$ cat config.mk
export PLATFORM = asap7
export DESIGN_NAME = cache_arbiter
export DESIGN_NICKNAME = d
export VERILOG_FILES = /design/src/rtl/cache_types.sv /design/src/rtl/cache_arbiter.sv
export SDC_FILE = /design/constraint.sdc
export NUM_CORES = 2
export LEC_CHECK = 0
export ABC_AREA = 1
export BUFFER_PORTS_ARGS = -buffer_cell BUFx4_ASAP7_75t_R
export CAP_MARGIN = 20
export CORE_AREA = 0.8 0.8 55.8 56
export CORNER = TC
export CTS_CLUSTER_SIZE = 14
export DETAILED_ROUTE_END_ITERATION = 10
export DIE_AREA = 0 0 56.6 56.8
export GPL_TIMING_DRIVEN = 0
export PLACE_DENSITY_LB_ADDON = 0.2
export SLEW_MARGIN = 20
export SYNTH_ARGS = -nofsm -noshare
export SYNTH_HDL_FRONTEND = slang
export SYNTH_SLANG_ARGS = --single-unit
$ cat constraint.sdc
# times in ps, capacitances in fF
create_clock -name clk -period 680 [get_ports clk]
set_clock_uncertainty 20 [all_clocks]
set_input_delay 34 -clock clk [delete_from_list [all_inputs] [get_ports clk]]
set_output_delay 34 -clock clk [all_outputs]
set_load 5 [all_outputs]
$ cat src/rtl/cache_types.sv
// Shared cache-side types: arbiter FSM states and requester identifiers.
package cache_types;

   typedef enum logic [1:0] {
      IDLE,
      SERVE_I,
      SERVE_D,
      RESP
   } arb_state_t;

   typedef enum logic {
      PORT_I,
      PORT_D
   } arb_port_t;

endpackage

$ cat src/rtl/cache_arbiter.sv
// Shares one line-memory port between the I-cache and D-cache, one
// transaction at a time, with round-robin on simultaneous requests.
//
// state   | meaning
// IDLE    | sample requests, grant one, capture its address/wdata/operation
// SERVE_I | I transaction held on pmem until pmem_resp
// SERVE_D | D transaction held on pmem until pmem_resp
// RESP    | one-cycle resp pulse to the granted cache, requests ignored
module cache_arbiter
   import cache_types::*;
#(
   parameter int s_line = 256
) (
   input  logic              clk,
   input  logic              rst,
   input  logic              i_read,
   input  logic              i_write,
   input  logic [31:0]       i_address,
   input  logic [s_line-1:0] i_wdata,
   output logic [s_line-1:0] i_rdata,
   output logic              i_resp,
   input  logic              d_read,
   input  logic              d_write,
   input  logic [31:0]       d_address,
   input  logic [s_line-1:0] d_wdata,
   output logic [s_line-1:0] d_rdata,
   output logic              d_resp,
   output logic              pmem_read,
   output logic              pmem_write,
   output logic [31:0]       pmem_address,
   output logic [s_line-1:0] pmem_wdata,
   input  logic [s_line-1:0] pmem_rdata,
   input  logic              pmem_resp
);

   arb_state_t state;
   arb_port_t  last_grant;
   arb_port_t  grant;
   logic       i_req;
   logic       d_req;

   always_comb begin
      i_req = i_read | i_write;
      d_req = d_read | d_write;
      grant = PORT_I;
      if (i_req && d_req)
         grant = (last_grant == PORT_I) ? PORT_D : PORT_I;
      else if (d_req)
         grant = PORT_D;
   end

   // pmem_address/pmem_wdata double as the capture registers, so they stay
   // frozen for the whole SERVE phase no matter what the requesters do.
   always_ff @(posedge clk or negedge rst) begin
      if (!rst) begin
         state        <= IDLE;
         last_grant   <= PORT_I;
         pmem_read    <= 1'b0;
         pmem_write   <= 1'b0;
         pmem_address <= '0;
         pmem_wdata   <= '0;
         i_rdata      <= '0;
         d_rdata      <= '0;
         i_resp       <= 1'b0;
         d_resp       <= 1'b0;
      end else begin
         case (state)
            IDLE: begin
               if (i_req || d_req) begin
                  last_grant <= grant;
                  if (grant == PORT_I) begin
                     state        <= SERVE_I;
                     pmem_address <= i_address;
                     pmem_wdata   <= i_wdata;
                     pmem_write   <= i_write;
                     pmem_read    <= ~i_write;
                  end else begin
                     state        <= SERVE_D;
                     pmem_address <= d_address;
                     pmem_wdata   <= d_wdata;
                     pmem_write   <= d_write;
                     pmem_read    <= ~d_write;
                  end
               end
            end
            SERVE_I, SERVE_D: begin
               if (pmem_resp) begin
                  state      <= RESP;
                  pmem_read  <= 1'b0;
                  pmem_write <= 1'b0;
                  if (state == SERVE_I) begin
                     i_rdata <= pmem_rdata;
                     i_resp  <= 1'b1;
                  end else begin
                     d_rdata <= pmem_rdata;
                     d_resp  <= 1'b1;
                  end
               end
            end
            RESP: begin
               state  <= IDLE;
               i_resp <= 1'b0;
               d_resp <= 1'b0;
            end
            default: state <= IDLE;
         endcase
      end
   end

endmodule

==> summary.txt <==
Worst setup path
  • Startpoint types: flip-flop
  • Crit-path most repeated cell: BUFx2
  • Crit Path Class: reg2reg
  • Crit path max fanout: 10
  • Critical Path AT: 509 ps
  • CP max stage delay: 65 ps
  • CP max stage cell: DFFASRHQNx1
  • Critical Path RT: 754 ps
  • Worst path cell trace: INVx1, OAI21x1, NAND2x2, BUFx2, BUFx2, OAI21x1, BUFx2, OAI21x1, BUFx2, BUFx2, BUFx2
  • Crit path capture type: flip-flop

Synth
  • Mapped Cells: 4078
  • Ys Warns: 1
  • Avg Cell Area, Syn: 0.140 µm²
  • Sequential element share of the synthesized area: 53.5%
  • Netlist cell types: 20
  • Seq cells post-synth: 807
  • Synthesized cell area: 571 µm²

Job
  • Max Cap Violations: 0

Run status
  • Failing checks: hold timing
  • Outcome: finished with violations

Route
  • Post-route DRC: 0
  • M4 routed wirelength: 4330 µm
  • WL M3: 15300 µm
  • Via density: 6.03
  • DR pass1 iterations: 4
  • Final ANT Viol Nets: 0
  • Initial DRC Count: 755
  • DRT M2 WL: 9580 µm
  • Vias post-DR: 62900
  • Drt total wl: 30700 µm
  • Avg WL per Cell: 2.95 µm

Placed design
  • Post-DP HPWL: 24700 µm
  • GPL Wtd Cong: 0.618
  • Port buffer count: 1642
  • Dpl cells: 7150

STA
  • WHS: -54.1 ps
  • # setup viols final: 0
  • Period utilization: 64.0%
  • RSZ-0062 raised after global routing: false
  • Slew Viols, Final: 0
  • Slew headroom: 14.9%
  • Hold Fails Final Rpt: 237
  • Max frequency: 2300 MHz
  • Final min period: 435 ps
  • Worst-Margin Slew: 272 ps

Clocking
  • CTS tree: built
  • H-tree depth: 3
  • Worst-Skew Late Latency: 116 ps
  • Root Buffer: BUFx16f
  • TritonCTS Buffers: 72
  • Sink Count: 807
  • Max Root-Sink Buffers: 4
  • Worst-path clk slew: 14 ps

Global route
  • Largest net degree at the start of global routing: 99
  • Vias in the first global route: 50600
  • GRT Total Usage: 10.9%
  • Grt ovf: 0
  • First-pass GRT wire length: 39600 µm

Power and ir drop
  • Sw frac: 42.5%
  • Clock power frac: 14.1%
  • Leak: 818 nW
  • Combinational Power Share: 61.8%
  • Int Power: 6.76 mW
  • Power after layout: 11.8 mW
  • Maximum VDD drop: 2.83 mV
  • Psw: 5.00 mW
  • Pwr dens: 11100 nW/µm²
  • Sequential power share: 24.1%

Cells and area
  • Number of antenna diodes: 0
  • FILL cells: 15500
  • Commonest non-fill, non-tap cells in the layout: 3362 x BUFx2, 1642 x BUFx4, 814 x INVx1
  • Final std cells w/o fill: 10400
  • Commonest non-fill, non-tap cell in the layout: BUFx2
  • Share of cells above drive strength 1: 52.7%
  • Layout Area Growth over Synthesis: 86.1%
  • Final #Nets: 10600

Floorplanning
  • Ports: 1643
  • Chip Height: 56.8 µm
  • Die ar.: 3210 µm²
  • DIE WIDTH: 56.6 µm
  • Core area: 3030 µm²
  • Row count: 204
  • Initial core utilization: 18.9%

Min path
  • Tightest Hold Check Type: in2reg
synthesized netlist by cell type, drive strengths merged:
library cell	instances	area [µm²]
INV	815	35.7
DFFASRHQN	807	306
NOR2	807	70.7
OAI21	578	67.4
AO21	517	45.2
NAND2	295	25.9
BUF	241	18.5
AOI21	10	1.17
AND3	2	0.175
OR3	2	0.175
AND2	1	0.0875
NAND3	1	0.160
TIEHI	1	0.0437
XOR2	1	0.160
area by class of cell:
class / instances / area [µm²] / share of cell area, %
Buffer: 241 / 18.5 / 1.74
Tie cell: 807 / 35.3 / 3.32
Timing Repair Buffer: 4840 / 406 / 38.2
Clock inverter: 4 / 0.875 / 0.0823
Sequential cell: 807 / 306 / 28.8
Inverter: 815 / 35.7 / 3.35
Tap cell: 614 / 17.9 / 1.68
Multi-Input combinational cell: 2214 / 211 / 19.9
Clock buffer: 77 / 31.9 / 3.00
flip-flops by register name, summed over array words and instances (netlist names):
signal,flops
last_grant,1
d_resp,1
state,2
pmem_address,32
pmem_write,1
i_resp,1
pmem_wdata,256
i_rdata,256
d_rdata,256
pmem_read,1
path summary, 6_finish.rpt:
check	end	cells past startpoint	slack [ps]	from
min in group asynchronous	i_rdata[109]$_DFFE_PN0P_	8	30	rst
worst max register to register	pmem_wdata[141]$_DFFE_PN0P_	11	245	last_grant$_DFFE_PN0P_
worst max-delay path	pmem_wdata[141]$_DFFE_PN0P_	11	245	last_grant$_DFFE_PN0P_
worst min-delay path	pmem_wdata[214]$_DFFE_PN0P_	4	-54	d_wdata[214]
worst min register to register	d_resp$_DFFE_PN0P_	2	50	d_resp$_DFFE_PN0P_
max in group asynchronous	pmem_wdata[233]$_DFFE_PN0P_	12	254	rst
stage by stage:
step	utilization [%]	cell area [µm²]	setup TNS, ps	setup slack (ps)
floorplan	-	607	0	388
global placement	26.2	792	-173279	-371
detailed placement	26.3	797	0	296
CTS	30.9	935	0	281
global route	35.1	1060	0	232
finish	35.1	1060	0	245
power groups by stage:
stage | logic [mW] | clock network [mW] | registers, mW
global placement | 5.98 | 0 | 2.88
finish | 7.28 | 1.66 | 2.83
global route | 7.58 | 1.72 | 2.87
CTS | 6.55 | 1.68 | 2.83
floorplan | 3.79 | 0 | 2.80
detailed placement | 5.99 | 0 | 2.86
cells by family after synthesis:
group | count (synthesis) | synth area share (%)
other | 1 | 0.00766
flip-flops | 807 | 53.5
XOR/XNOR | 1 | 0.0281
AO/OA/AOI/OAI | 1105 | 19.9
buffers and inverters | 1056 | 9.48
AND/OR/NAND/NOR | 1108 | 17.0
worst max-delay path: cells and delay by family, from the launching register on:
kind | cells | cell delay [ps]
simple gates | 1 | 44
compound gates | 3 | 59
flops | 1 | 65
buf+inv | 7 | 206
routing by layer:
layer	share of wire (%)	track usage (%)	vias up
M6	0.078	0.0958	8
M3	50	21.9	4300
M1	-	-	22900
M4	14	8.06	1067
M2	31	19.0	34500
M7	0.026	0	-
M5	5.0	4.41	22
repair_timing:
item                      4_1_cts  5_1_grt
setup buffers                   0        0
hold buffers                 1447     1738
hold endpoints to repair     1161      640
(Power assumes the default switching activity.)
